This design was run with a modified .lib file in place of the original IHP SG13G2 PDK's. Gate delays, capacitances and power were changed (see the excerpt below), so these are not the results of the original IHP SG13G2. The PDK's .lef, .gds and wire RC files are unchanged.

[src/rtl/rtm_pkg.sv]
// Shared types and instruction field layout for the microprogrammed
// register-transfer sequencer.
package rtm_pkg;

    localparam int OP_LSB  = 10;
    localparam int D_LSB   = 8;
    localparam int SA_LSB  = 6;
    localparam int SB_LSB  = 4;
    localparam int IMM_LSB = 0;

    typedef enum logic [1:0] {
        OP_LDI = 2'd0,
        OP_ADD = 2'd1,
        OP_ADC = 2'd2,
        OP_CTL = 2'd3
    } op_e;

    typedef enum logic [1:0] {
        SUB_HALT = 2'd0,
        SUB_JMP  = 2'd1,
        SUB_JC   = 2'd2,
        SUB_NOP  = 2'd3
    } sub_e;

    typedef enum logic [1:0] {
        S_IDLE   = 2'd0,
        S_FETCH  = 2'd1,
        S_EXEC   = 2'd2,
        S_HALTED = 2'd3
    } state_e;

    typedef struct packed {
        op_e        op;
        logic [1:0] d;
        logic [1:0] sa;
        logic [1:0] sb;
        logic [3:0] imm;
    } instr_t;

    function automatic instr_t decode_fields(input logic [11:0] w);
        instr_t f;
        f.op  = op_e'(w[OP_LSB +: 2]);
        f.d   = w[D_LSB +: 2];
        f.sa  = w[SA_LSB +: 2];
        f.sb  = w[SB_LSB +: 2];
        f.imm = w[IMM_LSB +: 4];
        return f;
    endfunction

endpackage

[src/rtl/rtm_prog_mem.sv]
// Program store: synchronous write, asynchronous read, contents survive reset.
module rtm_prog_mem #(
    parameter int DEPTH = 16,
    parameter int WIDTH = 12
) (
    input  logic                     clk_i,
    input  logic                     we_i,
    input  logic [$clog2(DEPTH)-1:0] waddr_i,
    input  logic [WIDTH-1:0]         wdata_i,
    input  logic [$clog2(DEPTH)-1:0] raddr_i,
    output logic [WIDTH-1:0]         rdata_o
);

    logic [WIDTH-1:0] mem_q [DEPTH];

    always_ff @(posedge clk_i) begin
        if (we_i) begin
            mem_q[waddr_i] <= wdata_i;
        end
    end

    assign rdata_o = mem_q[raddr_i];

endmodule

[src/rtl/rtm_sequencer.sv]
// Fetch/execute sequencer driving the 4x4-bit datapath control lines,
// with a carry flag for conditional jumps.
//
//   state    | meaning
//   ---------+-----------------------------------------------------
//   S_IDLE   | after reset; program may be written, start runs
//   S_FETCH  | ir <- mem[pc], pc <- pc + 1
//   S_EXEC   | control lines decoded from ir; jumps, cf update
//   S_HALTED | stopped by HALT; program may be written, start reruns
module rtm_sequencer
    import rtm_pkg::*;
#(
    parameter int PDEPTH = 16,
    parameter int IW     = 12
) (
    input  logic                      clock,
    input  logic                      ctl_clear,
    input  logic                      start,
    input  logic                      prog_we,
    input  logic [$clog2(PDEPTH)-1:0] prog_addr,
    input  logic [IW-1:0]             prog_data,
    input  logic                      carry_out,
    output logic [1:0]                ctl_d,
    output logic                      ctl_we,
    output logic [1:0]                ctl_sa,
    output logic [1:0]                ctl_sb,
    output logic                      ctl_add,
    output logic                      carry_in,
    output logic [3:0]                indata,
    output logic                      busy,
    output logic                      halted
);

    localparam int AW = $clog2(PDEPTH);

    state_e         state_q, state_d;
    logic [AW-1:0]  pc_q, pc_d;
    logic [IW-1:0]  ir_q, ir_d;
    logic           cf_q, cf_d;
    logic [IW-1:0]  mem_rdata;
    logic           mem_we;
    instr_t         ins;

    // Writes are locked out while running so a fetch never races a write.
    assign mem_we = prog_we && ((state_q == S_IDLE) || (state_q == S_HALTED));

    rtm_prog_mem #(
        .DEPTH (PDEPTH),
        .WIDTH (IW)
    ) u_prog_mem (
        .clk_i   (clock),
        .we_i    (mem_we),
        .waddr_i (prog_addr),
        .wdata_i (prog_data),
        .raddr_i (pc_q),
        .rdata_o (mem_rdata)
    );

    assign ins = decode_fields(ir_q);

    always_ff @(posedge clock) begin
        if (ctl_clear) begin
            state_q <= S_IDLE;
            pc_q    <= '0;
            ir_q    <= '0;
            cf_q    <= 1'b0;
        end else begin
            state_q <= state_d;
            pc_q    <= pc_d;
            ir_q    <= ir_d;
            cf_q    <= cf_d;
        end
    end

    always_comb begin
        state_d  = state_q;
        pc_d     = pc_q;
        ir_d     = ir_q;
        cf_d     = cf_q;
        ctl_d    = 2'd0;
        ctl_we   = 1'b0;
        ctl_sa   = 2'd0;
        ctl_sb   = 2'd0;
        ctl_add  = 1'b0;
        carry_in = 1'b0;
        indata   = 4'd0;

        case (state_q)
            S_IDLE, S_HALTED: begin
                if (start) begin
                    state_d = S_FETCH;
                    pc_d    = '0;
                    cf_d    = 1'b0;
                end
            end
            S_FETCH: begin
                ir_d    = mem_rdata;
                pc_d    = pc_q + 1'b1;
                state_d = S_EXEC;
            end
            S_EXEC: begin
                state_d = S_FETCH;
                case (ins.op)
                    OP_LDI: begin
                        ctl_d  = ins.d;
                        ctl_we = 1'b1;
                        indata = ins.imm;
                    end
                    OP_ADD, OP_ADC: begin
                        ctl_add  = 1'b1;
                        ctl_sa   = ins.sa;
                        ctl_sb   = ins.sb;
                        ctl_d    = ins.d;
                        ctl_we   = 1'b1;
                        carry_in = (ins.op == OP_ADC) && cf_q;
                        cf_d     = carry_out;
                    end
                    OP_CTL: begin
                        case (sub_e'(ins.d))
                            SUB_HALT: state_d = S_HALTED;
                            SUB_JMP:  pc_d = ins.imm[AW-1:0];
                            SUB_JC: begin
                                if (cf_q) begin
                                    pc_d = ins.imm[AW-1:0];
                                end
                            end
                            default: ;
                        endcase
                    end
                    default: ;
                endcase
            end
            default: state_d = S_IDLE;
        endcase
    end

    assign busy   = (state_q == S_FETCH) || (state_q == S_EXEC);
    assign halted = (state_q == S_HALTED);

endmodule

[config.mk]
export PLATFORM = ihp-sg13g2
export DESIGN_NAME = rtm_sequencer
export DESIGN_NICKNAME = d
export VERILOG_FILES = /design/src/rtl/rtm_pkg.sv /design/src/rtl/rtm_prog_mem.sv /design/src/rtl/rtm_sequencer.sv
export SDC_FILE = /design/constraint.sdc
export NUM_CORES = 1
export LEC_CHECK = 0
export ABC_CLOCK_PERIOD_IN_PS = 2700
export BUFFER_PORTS_ARGS = -buffer_cell sg13g2_buf_2
export CAP_MARGIN = 20
export CORE_MARGIN = 30
export CORE_UTILIZATION = 55
export CTS_CLUSTER_DIAMETER = 80
export DETAILED_ROUTE_END_ITERATION = 8
export LIB_FILES = /design/modified/sg13g2_stdcell_typ_1p20V_25C.lib
export PLACE_DENSITY = 0.82
export SLEW_MARGIN = 20
export SYNTH_ARGS = -nofsm -noshare
export SYNTH_HDL_FRONTEND = slang
export SYNTH_HIERARCHICAL = 1
export SYNTH_SLANG_ARGS = --single-unit
[constraint.sdc]
create_clock -name clock -period 2.7 [get_ports clock]
set_input_delay 0.405 -clock clock [delete_from_list [all_inputs] [get_ports clock]]
set_output_delay 0.405 -clock clock [all_outputs]
set_load 0.01 [all_outputs]
[ihp-sg13g2_excerpts/config.mk]
# Excerpt of ihp-sg13g2/config.mk
# A value set with ?= is a default, which the design's own settings replace.
export DONT_USE_CELLS += \
sg13g2_lgcp_1 \
sg13g2_sighold \
sg13g2_slgcp_1 \
sg13g2_dfrbp_2
export IO_PLACER_V ?= Metal2
export IO_PLACER_H ?= Metal3
export CORE_MARGIN ?= 17.5
export PLACE_DENSITY ?= 0.65
export MIN_ROUTING_LAYER    ?= Metal2
export MAX_ROUTING_LAYER    ?= Metal5
[ihp-sg13g2_excerpts/tech.lef]
# Excerpt of ihp-sg13g2/lef/sg13g2_tech.lef
LAYER Metal1
  TYPE ROUTING ;
  DIRECTION HORIZONTAL ;
  PITCH 0.42 ;
  WIDTH 0.16 ;
END Metal1
LAYER Metal2
  TYPE ROUTING ;
  DIRECTION VERTICAL ;
  PITCH 0.48 ;
  WIDTH 0.20 ;
END Metal2
LAYER Metal3
  TYPE ROUTING ;
  DIRECTION HORIZONTAL ;
  PITCH 0.42 ;
  WIDTH 0.20 ;
END Metal3
LAYER Metal4
  TYPE ROUTING ;
  DIRECTION VERTICAL ;
  PITCH 0.48 ;
  WIDTH 0.20 ;
END Metal4
LAYER Metal5
  TYPE ROUTING ;
  DIRECTION HORIZONTAL ;
  PITCH 0.42 ;
  WIDTH 0.20 ;
END Metal5
# Excerpt of ihp-sg13g2/lef/sg13g2_stdcell.lef
SITE CoreSite
  CLASS CORE ;
  SIZE 0.48 BY 3.78 ;
END CoreSite
[ihp-sg13g2_excerpts/setRC.tcl]
# Excerpt of ihp-sg13g2/setRC.tcl
# Resistance in kohm and capacitance in pF, per um of wire. Final timing uses extracted values instead.
set_layer_rc -layer Metal2 -resistance 2.53519E-03 -capacitance 1.69121E-04
set_layer_rc -layer Metal3 -resistance 1.54329E-03 -capacitance 1.82832E-04
set_layer_rc -layer Metal4 -resistance 6.31424E-04 -capacitance 1.66454E-04
set_layer_rc -layer Metal5 -resistance 6.84051E-04 -capacitance 8.57431E-05
set_wire_rc -signal -resistance 2.07259E-03 -capacitance 1.73072E-04
set_wire_rc -clock -resistance 2.48603E-03 -capacitance 1.44812E-04
[ihp-sg13g2_excerpts/modified/cells.lib]
/* modified .lib: these are not the original PDK's values */
/* Excerpt of the modified library that the flow read. Cells: for some kinds of gate, the type with
   the most instances after synthesis. Some cells of the worst setup path after layout are included.
   Delay tables are given for some arcs of that path, cut to the rows and columns near its slews and
   loads. Of an arc's conditions, only those that set its delay on the path are kept. The other
   tables are samples, cut to their first index points. Everything else is left out. */
/* /design/modified/sg13g2_stdcell_typ_1p20V_25C.lib (modified) */
library (sg13g2_stdcell_typ_1p20V_25C) {
  delay_model : table_lookup;
  capacitive_load_unit (1,pf);
  leakage_power_unit : "1pW";
  time_unit : "1ns";
  voltage_unit : "1V";
  nom_voltage : 1.2;
  power_lut_template (POWER_7x7ds1) {
    variable_1 : input_transition_time;
    variable_2 : total_output_net_capacitance;
  }
  lu_table_template (TIMING_DELAY_7x7ds1) {
    variable_1 : input_net_transition;
    variable_2 : total_output_net_capacitance;
  }
  power_lut_template (passive_POWER_7x1ds1) {
    variable_1 : input_transition_time;
  }
  cell (sg13g2_a22oi_1) {
    area : 10.8486;
    cell_leakage_power : 126.367;
    pin (Y) {
      direction : "output";
      function : "!((A1*A2)+(B1*B2))";
      max_capacitance : 0.3;
      timing () {
        related_pin : "A1";
        timing_sense : negative_unate;
        timing_type : combinational;
        cell_rise (TIMING_DELAY_7x7ds1) {
          index_1 ("0.0186, 0.0966");
          index_2 ("0.001, 0.0234, 0.039");
          values ( \
            "0.098417, 0.337701, 0.501849", \
            "0.149291, 0.398318, 0.563144" \
          );
        }
      }
    }
    pin (A1) {
      direction : "input";
      capacitance : 0.00360019;
    }
    pin (A2) {
      direction : "input";
      capacitance : 0.003591;
    }
    pin (B1) {
      direction : "input";
      capacitance : 0.00352393;
    }
    pin (B2) {
      direction : "input";
      capacitance : 0.00349785;
    }
  }
  cell (sg13g2_and2_1) {
    area : 9.072;
    cell_leakage_power : 63.3006;
    pin (X) {
      direction : "output";
      function : "(A*B)";
      max_capacitance : 0.3;
    }
    pin (A) {
      direction : "input";
      capacitance : 0.00335618;
    }
    pin (B) {
      direction : "input";
      capacitance : 0.00334768;
    }
  }
  cell (sg13g2_and3_1) {
    area : 12.7008;
    pin (X) {
      direction : "output";
      function : "(A*B*C)";
      max_capacitance : 0.3;
      timing () {
        related_pin : "B";
        timing_sense : positive_unate;
        timing_type : combinational;
        cell_rise (TIMING_DELAY_7x7ds1) {
          index_1 ("0.0966, 0.174, 0.3294");
          index_2 ("0.0234, 0.039");
          values ( \
            "0.308953, 0.375167", \
            "0.345614, 0.411975", \
            "0.401238, 0.467449" \
          );
        }
      }
    }
    pin (A) {
      direction : "input";
      capacitance : 0.00334715;
    }
    pin (B) {
      direction : "input";
      capacitance : 0.00331902;
    }
    pin (C) {
      direction : "input";
      capacitance : 0.00332967;
    }
  }
  cell (sg13g2_buf_1) {
    area : 7.2576;
    cell_leakage_power : 108.111;
    pin (X) {
      direction : "output";
      function : "A";
      max_capacitance : 0.3;
    }
    pin (A) {
      direction : "input";
      capacitance : 0.00205968;
    }
  }
  cell (sg13g2_buf_2) {
    area : 9.072;
    pin (X) {
      direction : "output";
      function : "A";
      max_capacitance : 0.6;
      timing () {
        related_pin : "A";
        timing_sense : positive_unate;
        timing_type : combinational;
        cell_rise (TIMING_DELAY_7x7ds1) {
          index_1 ("0.0186, 0.0966");
          index_2 ("0.0468, 0.078");
          values ( \
            "0.209495, 0.282145", \
            "0.27344, 0.34601" \
          );
        }
      }
    }
    pin (A) {
      direction : "input";
      capacitance : 0.00238353;
    }
  }
  cell (sg13g2_dfrbpq_1) {
    area : 48.9888;
    cell_leakage_power : 275.679;
    pin (Q) {
      direction : "output";
      function : "IQ";
      max_capacitance : 0.3;
      timing () {
        related_pin : "CLK";
        timing_sense : non_unate;
        timing_type : rising_edge;
        cell_rise (TIMING_DELAY_7x7ds1) {
          index_1 ("0.0186, 0.0966, 0.174");
          index_2 ("0.0234, 0.039, 0.0648");
          values ( \
            "0.268083, 0.320495, 0.407458", \
            "0.314239, 0.366792, 0.453322", \
            "0.345152, 0.397692, 0.484208" \
          );
        }
      }
    }
    pin (CLK) {
      direction : "input";
      capacitance : 0.00243732;
      internal_power () {
        rise_power (passive_POWER_7x1ds1) {
          index_1 ("0.0186, 0.0966, 0.174");
          values ( \
            "0.0142504, 0.013752, 0.0137861" \
          );
        }
      }
    }
    pin (D) {
      direction : "input";
      capacitance : 0.00124927;
    }
    pin (RESET_B) {
      direction : "input";
      capacitance : 0.00447626;
    }
    ff (IQ,IQN) {
      clear : "RESET_B'";
      clocked_on : "CLK";
      next_state : "D";
    }
  }
  cell (sg13g2_inv_1) {
    area : 5.4432;
    cell_leakage_power : 57.3329;
    pin (Y) {
      direction : "output";
      function : "!(A)";
      max_capacitance : 0.3;
      timing () {
        related_pin : "A";
        timing_sense : negative_unate;
        timing_type : combinational;
        cell_fall (TIMING_DELAY_7x7ds1) {
          index_1 ("0.174, 0.3294");
          index_2 ("0.001, 0.0234");
          values ( \
            "0.0604882, 0.182274", \
            "0.0767617, 0.243408" \
          );
        }
      }
    }
    pin (A) {
      direction : "input";
      capacitance : 0.00298215;
    }
  }
  cell (sg13g2_mux2_1) {
    area : 18.144;
    cell_leakage_power : 123.169;
    pin (X) {
      direction : "output";
      function : "(!S*A0)+(S*A1)";
      max_capacitance : 0.3;
      timing () {
        related_pin : "S";
        timing_sense : negative_unate;
        timing_type : combinational;
        when : "(A0 * !A1)";
        cell_fall (TIMING_DELAY_7x7ds1) {
          index_1 ("0.174, 0.3294");
          index_2 ("0.001, 0.0234");
          values ( \
            "0.309226, 0.414645", \
            "0.358051, 0.463621" \
          );
        }
      }
      internal_power () {
        related_pin : "S";
        rise_power (POWER_7x7ds1) {
          index_1 ("0.0186, 0.0966");
          index_2 ("0.001, 0.0234");
          values ( \
            "0.0180628, 0.0188202", \
            "0.017881, 0.0186" \
          );
        }
      }
    }
    pin (A0) {
      direction : "input";
      capacitance : 0.00314202;
    }
    pin (A1) {
      direction : "input";
      capacitance : 0.00325961;
    }
    pin (S) {
      direction : "input";
      capacitance : 0.00570685;
    }
  }
  cell (sg13g2_nand2_1) {
    area : 7.2576;
    cell_leakage_power : 53.6221;
    pin (Y) {
      direction : "output";
      function : "!(A*B)";
      max_capacitance : 0.3;
      internal_power () {
        related_pin : "B";
        rise_power (POWER_7x7ds1) {
          index_1 ("0.0186, 0.0966");
          index_2 ("0.001, 0.0234");
          values ( \
            "0.00209078, 0.00224892", \
            "0.00192727, 0.00210301" \
          );
        }
      }
    }
    pin (A) {
      direction : "input";
      capacitance : 0.00375171;
    }
    pin (B) {
      direction : "input";
      capacitance : 0.00387156;
    }
  }
  cell (sg13g2_nand3b_1) {
    area : 12.7008;
    pin (Y) {
      direction : "output";
      function : "!(!A_N*B*C)";
      max_capacitance : 0.3;
      timing () {
        related_pin : "B";
        timing_sense : negative_unate;
        timing_type : combinational;
        cell_fall (TIMING_DELAY_7x7ds1) {
          index_1 ("0.0966, 0.174, 0.3294");
          index_2 ("0.001, 0.0234");
          values ( \
            "0.123162, 0.343427", \
            "0.148984, 0.390701", \
            "0.184356, 0.472294" \
          );
        }
      }
    }
    pin (A_N) {
      direction : "input";
      capacitance : 0.00288933;
    }
    pin (B) {
      direction : "input";
      capacitance : 0.00386502;
    }
    pin (C) {
      direction : "input";
      capacitance : 0.00388679;
    }
  }
  cell (sg13g2_nor2_2) {
    area : 10.8864;
    cell_leakage_power : 99.5166;
    pin (Y) {
      direction : "output";
      function : "!(A+B)";
      max_capacitance : 0.3;
      timing () {
        related_pin : "B";
        timing_sense : negative_unate;
        timing_type : combinational;
        cell_rise (TIMING_DELAY_7x7ds1) {
          index_1 ("0.0186, 0.0966");
          index_2 ("0.001, 0.0234");
          values ( \
            "0.034167, 0.109249", \
            "0.0567434, 0.146566" \
          );
        }
      }
    }
    pin (A) {
      direction : "input";
      capacitance : 0.00551315;
    }
    pin (B) {
      direction : "input";
      capacitance : 0.0053241;
    }
  }
  cell (sg13g2_o21ai_1) {
    area : 9.072;
    cell_leakage_power : 87.3816;
    pin (Y) {
      direction : "output";
      function : "!((A1+A2)*B1)";
      max_capacitance : 0.3;
      timing () {
        related_pin : "A1";
        timing_sense : negative_unate;
        timing_type : combinational;
        cell_rise (TIMING_DELAY_7x7ds1) {
          index_1 ("0.0186, 0.0966, 0.174");
          index_2 ("0.001, 0.0234, 0.039");
          values ( \
            "0.0655047, 0.219154, 0.324364", \
            "0.0934413, 0.250911, 0.356399", \
            "0.111606, 0.27809, 0.383963" \
          );
        }
      }
    }
    pin (A1) {
      direction : "input";
      capacitance : 0.00411329;
    }
    pin (A2) {
      direction : "input";
      capacitance : 0.00407553;
    }
    pin (B1) {
      direction : "input";
      capacitance : 0.00391575;
    }
  }
  cell (sg13g2_or4_1) {
    area : 14.5152;
    cell_leakage_power : 110.457;
    pin (X) {
      direction : "output";
      function : "(A+B+C+D)";
      max_capacitance : 0.3;
      timing () {
        related_pin : "A";
        timing_sense : positive_unate;
        timing_type : combinational;
        cell_rise (TIMING_DELAY_7x7ds1) {
          index_1 ("0.0186, 0.0966, 0.174");
          index_2 ("0.001, 0.0234, 0.039");
          values ( \
            "0.0965965, 0.196183, 0.259368", \
            "0.158201, 0.257569, 0.320775", \
            "0.200771, 0.301904, 0.36488" \
          );
        }
      }
    }
    pin (A) {
      direction : "input";
      capacitance : 0.00320893;
    }
    pin (B) {
      direction : "input";
      capacitance : 0.00309647;
    }
    pin (C) {
      direction : "input";
      capacitance : 0.00305584;
    }
    pin (D) {
      direction : "input";
      capacitance : 0.00295404;
    }
  }
  cell (sg13g2_tiehi) {
    area : 7.2576;
    cell_leakage_power : 36.001;
    pin (L_HI) {
      direction : "output";
      function : "1";
    }
  }
  cell (sg13g2_xnor2_1) {
    area : 14.5152;
    cell_leakage_power : 99.3312;
    pin (Y) {
      direction : "output";
      function : "!(A^B)";
      max_capacitance : 0.3;
      timing () {
        related_pin : "A";
        timing_sense : non_unate;
        timing_type : combinational;
        cell_rise (TIMING_DELAY_7x7ds1) {
          index_1 ("0.0186, 0.0966");
          index_2 ("0.001, 0.0234");
          values ( \
            "0.0538521, 0.184551", \
            "0.0811184, 0.216397" \
          );
        }
      }
    }
    pin (A) {
      direction : "input";
      capacitance : 0.00511583;
    }
    pin (B) {
      direction : "input";
      capacitance : 0.00463036;
    }
  }
}
Results with the modified .lib:
# --- The excerpt's cells in the synthesized netlist ---
synth_cells_by_type:
  columns: ["cell", "count", "total_area_um2"]
  rows:
  - ["dfrbpq_1", 211, 10336.6]
  - ["mux2_1", 191, 3465.5]
  - ["nand2_1", 43, 312.1]
  - ["a22oi_1", 26, 282.1]
  - ["buf_1", 20, 145.2]
  - ["and2_1", 12, 108.9]
  - ["nor2_2", 10, 108.9]
  - ["buf_2", 6, 54.4]
  - ["nand3b_1", 5, 63.5]
  - ["xnor2_1", 2, 29.0]
  - ["tiehi", 2, 14.5]
  - ["inv_1", 2, 10.9]
  - ["or4_1", 1, 14.5]
  - ["and3_1", 1, 12.7]
  - ["o21ai_1", 1, 9.1]
  - ["types not in the excerpt (19)", 155, 3334.9]
  - ["all cells", 688, 18302.7]

# --- Cell delays on the worst setup path of the routed design ---
# Extracted parasitics: loads include the wires, and delays are computed at the effective capacitance, not at the whole load.
layout_launch:
  kind: "reg2reg"
  launch_clock_arrival_ns: 0.5279
layout_path_arcs:
  columns: ["cell", "arc", "edges", "input_wire_delay_ns", "input_slew_ns", "load_pF", "arc_delay_ns"]
  rows:
  - ["dfrbpq_1", "CLK to Q", "rise to rise", 0.0000, 0.0457, 0.0379, 0.3325]
  - ["inv_1", "A to Y", "rise to fall", 0.0002, 0.1918, 0.0218, 0.1803]
  - ["nand2_1", "A to Y", "fall to rise", 0.0001, 0.1292, 0.0133, 0.1527]
  - ["and3_1", "B to X", "rise to rise", 0.0002, 0.1304, 0.0280, 0.3441]
  - ["nand3b_1", "B to Y", "rise to fall", 0.0007, 0.1874, 0.0090, 0.2401]
  - ["buf_2", "A to X", "fall to fall", 0.0000, 0.1789, 0.0248, 0.2584]
  - ["buf_1", "A to X", "fall to fall", 0.0007, 0.0893, 0.0103, 0.1757]
  - ["nor2_2", "B to Y", "fall to rise", 0.0002, 0.0699, 0.0083, 0.0767]
  - ["buf_2", "A to X", "rise to rise", 0.0001, 0.0743, 0.0748, 0.3194]
  - ["mux2_1", "S to X", "rise to fall", 0.0016, 0.2628, 0.0038, 0.3503]
layout_path_end:
  arrival_time_ns: 2.9620
  required_ns: 3.0761
  setup_slack_ns: 0.1141

Results with the modified .lib:
==> impl_results.md <==
- Cell accounting for the most synthesized area: dfrbpq_1
- Largest net degree at the start of global routing: 9
- Cell repeated most along the worst path: buf_2
- Leak: 554 nW
- # DRC: 0
- Fmax: 387 MHz
- Hold path startpoint: ctl_clear
- Worst Path Max Fanout: 7
- Slowest CP cell: mux2_1
- Synth-to-Final Area Change: 17.3%
- Outcome: finished clean
- Worst VDD drop: 0.00753 V
- Crit Path Class: register to register
- Critical path startpoint category: register
- Total Die Area: 58800 µm²
- CORE AREA: 33000 µm²
- Post-DRT Antenna Nets: 0
- Fin crit period: 2.59 ns
- Placer Congestion: 0.484
- Tcrit/Tclk final: 95.8%
- Worst-Skew Late Latency: 0.54 ns
- Worst path buffer plus inverter count: 4
- Slowest stage delay, CP: 0.35 ns
- Worst r2r src: state_q[0]$_SDFFE_PP0P_
- Global-route wire length before repair: 48900 µm
- Final WL: 32300 µm
- GR Util All Layers: 7.28%
- Mapped Area: 18300 µm²
- Clk sink count: 211
- Post-CTS Hold Buffers: 0
- Synth cell types: 34
- Ranking of synthesized cells by area: dfrbpq_1 56%, mux2_1 19%, mux4_1 10%
- WHS: 0.211 ns
- Wire per inst: 32.8 µm
- 1st-iter DRT viols: 297
- Max-fanout violation count: 0
- Io pins: 36
- FF-to-FF End: u_prog_mem/mem_q[5][3]$_DFFE_PP_
- Root buf cell: buf_8
- CTS tree: done
- RSZ-0062 raised after global routing: yes
- Worst-path clk slew: 0.05 ns
- Gr ovfl total: 0
- Crit-path cells: inv_1 > nand2_1 > and3_1 > nand3b_1 > buf_2 > buf_1 > nor2_2 > buf_2 > mux2_1
- Via density: 6.05
- Top FF cell, synth: dfrbpq_1
- Gate Count Post-Synth: 688
- Crit path DAT: 2.96 ns
- Htree depth: 2
- Top cell type's share of synthesized area: 56.5%
- Req. time, crit path: 3.08 ns
- Metal3 Wirelength: 14200 µm
- Final core utilization: 65.1%
- Initial antenna violation count: 0
- Routed vias: 5947
- Most common cell in the netlist: dfrbpq_1
- Tap Count: 0
- Reg2reg path depth: 9
- Max Buffers Root-to-Sink: 3
- # diodes: 0
- Port Buf Inserts: 35
- WHS Endpoint: cf_q$_SDFFE_PP0P_
- Std-Cell Rows: 48
- DIE WIDTH: 242 µm
- R2R setup slack: 0.11 ns
- Yosys reg bits: 211
- Fraction of layout cells with a size suffix above 1: 13.6%
- Top delay family on crit path: buffers and inverters
- Final net count: 1004
- Final Max Slew Viols: 0
- Slew margin rel.: 79.3%
- Fin. Hold Viols: 0
- Synth warnings: 4
- Hold depth: 2
- Sequential-to-total area share from yosys stat: 56.5%
- Vias in the first global route: 6577
- Total CTS buffers: 32
- Final Skew: 0.00754 ns
- Top post-synthesis cells by count: 211 x dfrbpq_1, 191 x mux2_1, 48 x mux4_1, 43 x nand2_1, 26 x a22oi_1
- Syn_area_per_cell: 26.6 µm²
- Initial Util: 55.5%
- Hpwl dp: 24200 µm
- Pwr per Cell Area: 535 nW/µm²
- Metal2 wire length: 17700 µm
- DIE HEIGHT: 242 µm
- Hold/Removal Path Class: primary input to register
- Metal4 wire length: 325 µm
- Crit path capture type: register
- Setup violators final: 0
- DR pass1 iterations: 5
- Tightest Pin Transition: 0.520 ns
- Total of max-cap violations: 0
stage by stage:
step / TNS, ns / setup slack [ns] / cell area, µm² / instances / power [mW]
6_report: 0 / 0.114 / 21500 / 983 / 11.5
4_1_cts: 0 / 0.0350 / 21400 / 979 / 11.5
3_5_place_dp: 0 / 0.0799 / 20000 / 945 / 8.41
2_1_floorplan: 0 / 0.198 / 19800 / 897 / 8.14
3_3_place_gp: 0 / 0.137 / 20000 / 945 / 8.36
5_1_grt: -0.00158 / -0.000872 / 21500 / 983 / 11.7
logic make-up after synthesis:
logic type | after synthesis | synth area share (%)
xor gates and xnor gates | 2 | 0.159
AOI/OAI and AO/OA | 53 | 2.96
DFF | 211 | 56.5
and+or+nand+nor | 112 | 5.66
other | 2 | 0.0793
buffers and inverters | 67 | 5.52
muxes | 241 | 29.1
layout by cell type (no fill, tap or decap), drive strengths merged:
master,Yosys,layout
or2,1,1
inv,2,3
buf,65,150
or4,1,1
and2,12,12
o21ai,1,1
nor2b,4,4
xnor2,2,2
dfrbpq,211,211
a21o,1,1
a221oi,2,2
a22oi,26,26
mux2,193,193
and3,1,1
mux4,48,48
tiehi,2,211
nand3b,5,5
nand2b,8,8
nand2,45,45
a21oi,23,23
nand3,6,6
nor2,19,19
nor3,9,9
nor4,1,1
flip-flops by register name, indices dropped and copies added (netlist names):
register          cells
cf_q                  1
ins                  12
pc_q                  4
state_q               2
u_prog_mem/mem_q    192
final cells by class:
| class | instances | area (µm²) |
|---|---|---|
| Clock buffer | 33 | 1390 |
| Clock inverter | 1 | 10.9 |
| Fill cell | 1478 | 11500 |
| Inverter | 2 | 10.9 |
| Multi-Input combinational cell | 408 | 6950 |
| Sequential cell | 211 | 10300 |
| Tie cell | 211 | 1530 |
| Timing Repair Buffer | 117 | 1250 |
where the power goes:
part / switching (mW) / total (mW) / internal [mW]
logic: 0.339 / 1.39 / 1.05
clock network: 0.816 / 3.14 / 2.33
registers: 0.295 / 6.96 / 6.66
total: 1.45 / 11.5 / 10.0
worst reg2reg max path: stages (launching register included):
cell	delay [ns]
dfrbpq_1	0.33
inv_1	0.18
nand2_1	0.15
and3_1	0.34
nand3b_1	0.24
buf_2	0.26
buf_1	0.18
nor2_2	0.08
buf_2	0.32
mux2_1	0.35
worst max-delay path by stage:
stage | slack (ns) | from | endpoint | cells past startpoint
2_1_floorplan | 0.20 | state_q[1]$_SDFFE_PP0P_ | u_prog_mem/mem_q[0][10]$_DFFE_PP_ | 8
3_3_place_gp | 0.14 | state_q[0]$_SDFFE_PP0P_ | u_prog_mem/mem_q[8][2]$_DFFE_PP_ | 7
3_5_place_dp | 0.08 | state_q[0]$_SDFFE_PP0P_ | u_prog_mem/mem_q[8][1]$_DFFE_PP_ | 7
4_1_cts | 0.03 | state_q[0]$_SDFFE_PP0P_ | indata[3] | 6
5_1_grt | -0.0009 | state_q[0]$_SDFFE_PP0P_ | u_prog_mem/mem_q[15][4]$_DFFE_PP_ | 7
6_report | 0.11 | state_q[0]$_SDFFE_PP0P_ | u_prog_mem/mem_q[5][3]$_DFFE_PP_ | 9
per-layer routing:
layer	vias up	part of all wire [%]	GRT usage, %
Metal4	0	1.0	0.0965
Metal1	3107	-	-
Metal5	-	0	0
Metal2	2776	55	18.0
Metal3	64	44	11.7
timing repair:
item / 4_1_cts / 5_1_grt
setup endpoints to repair: 0 / 30
setup buffers: 0 / 4
gates resized for setup: 0 / 3
(Power assumes the default switching activity.)
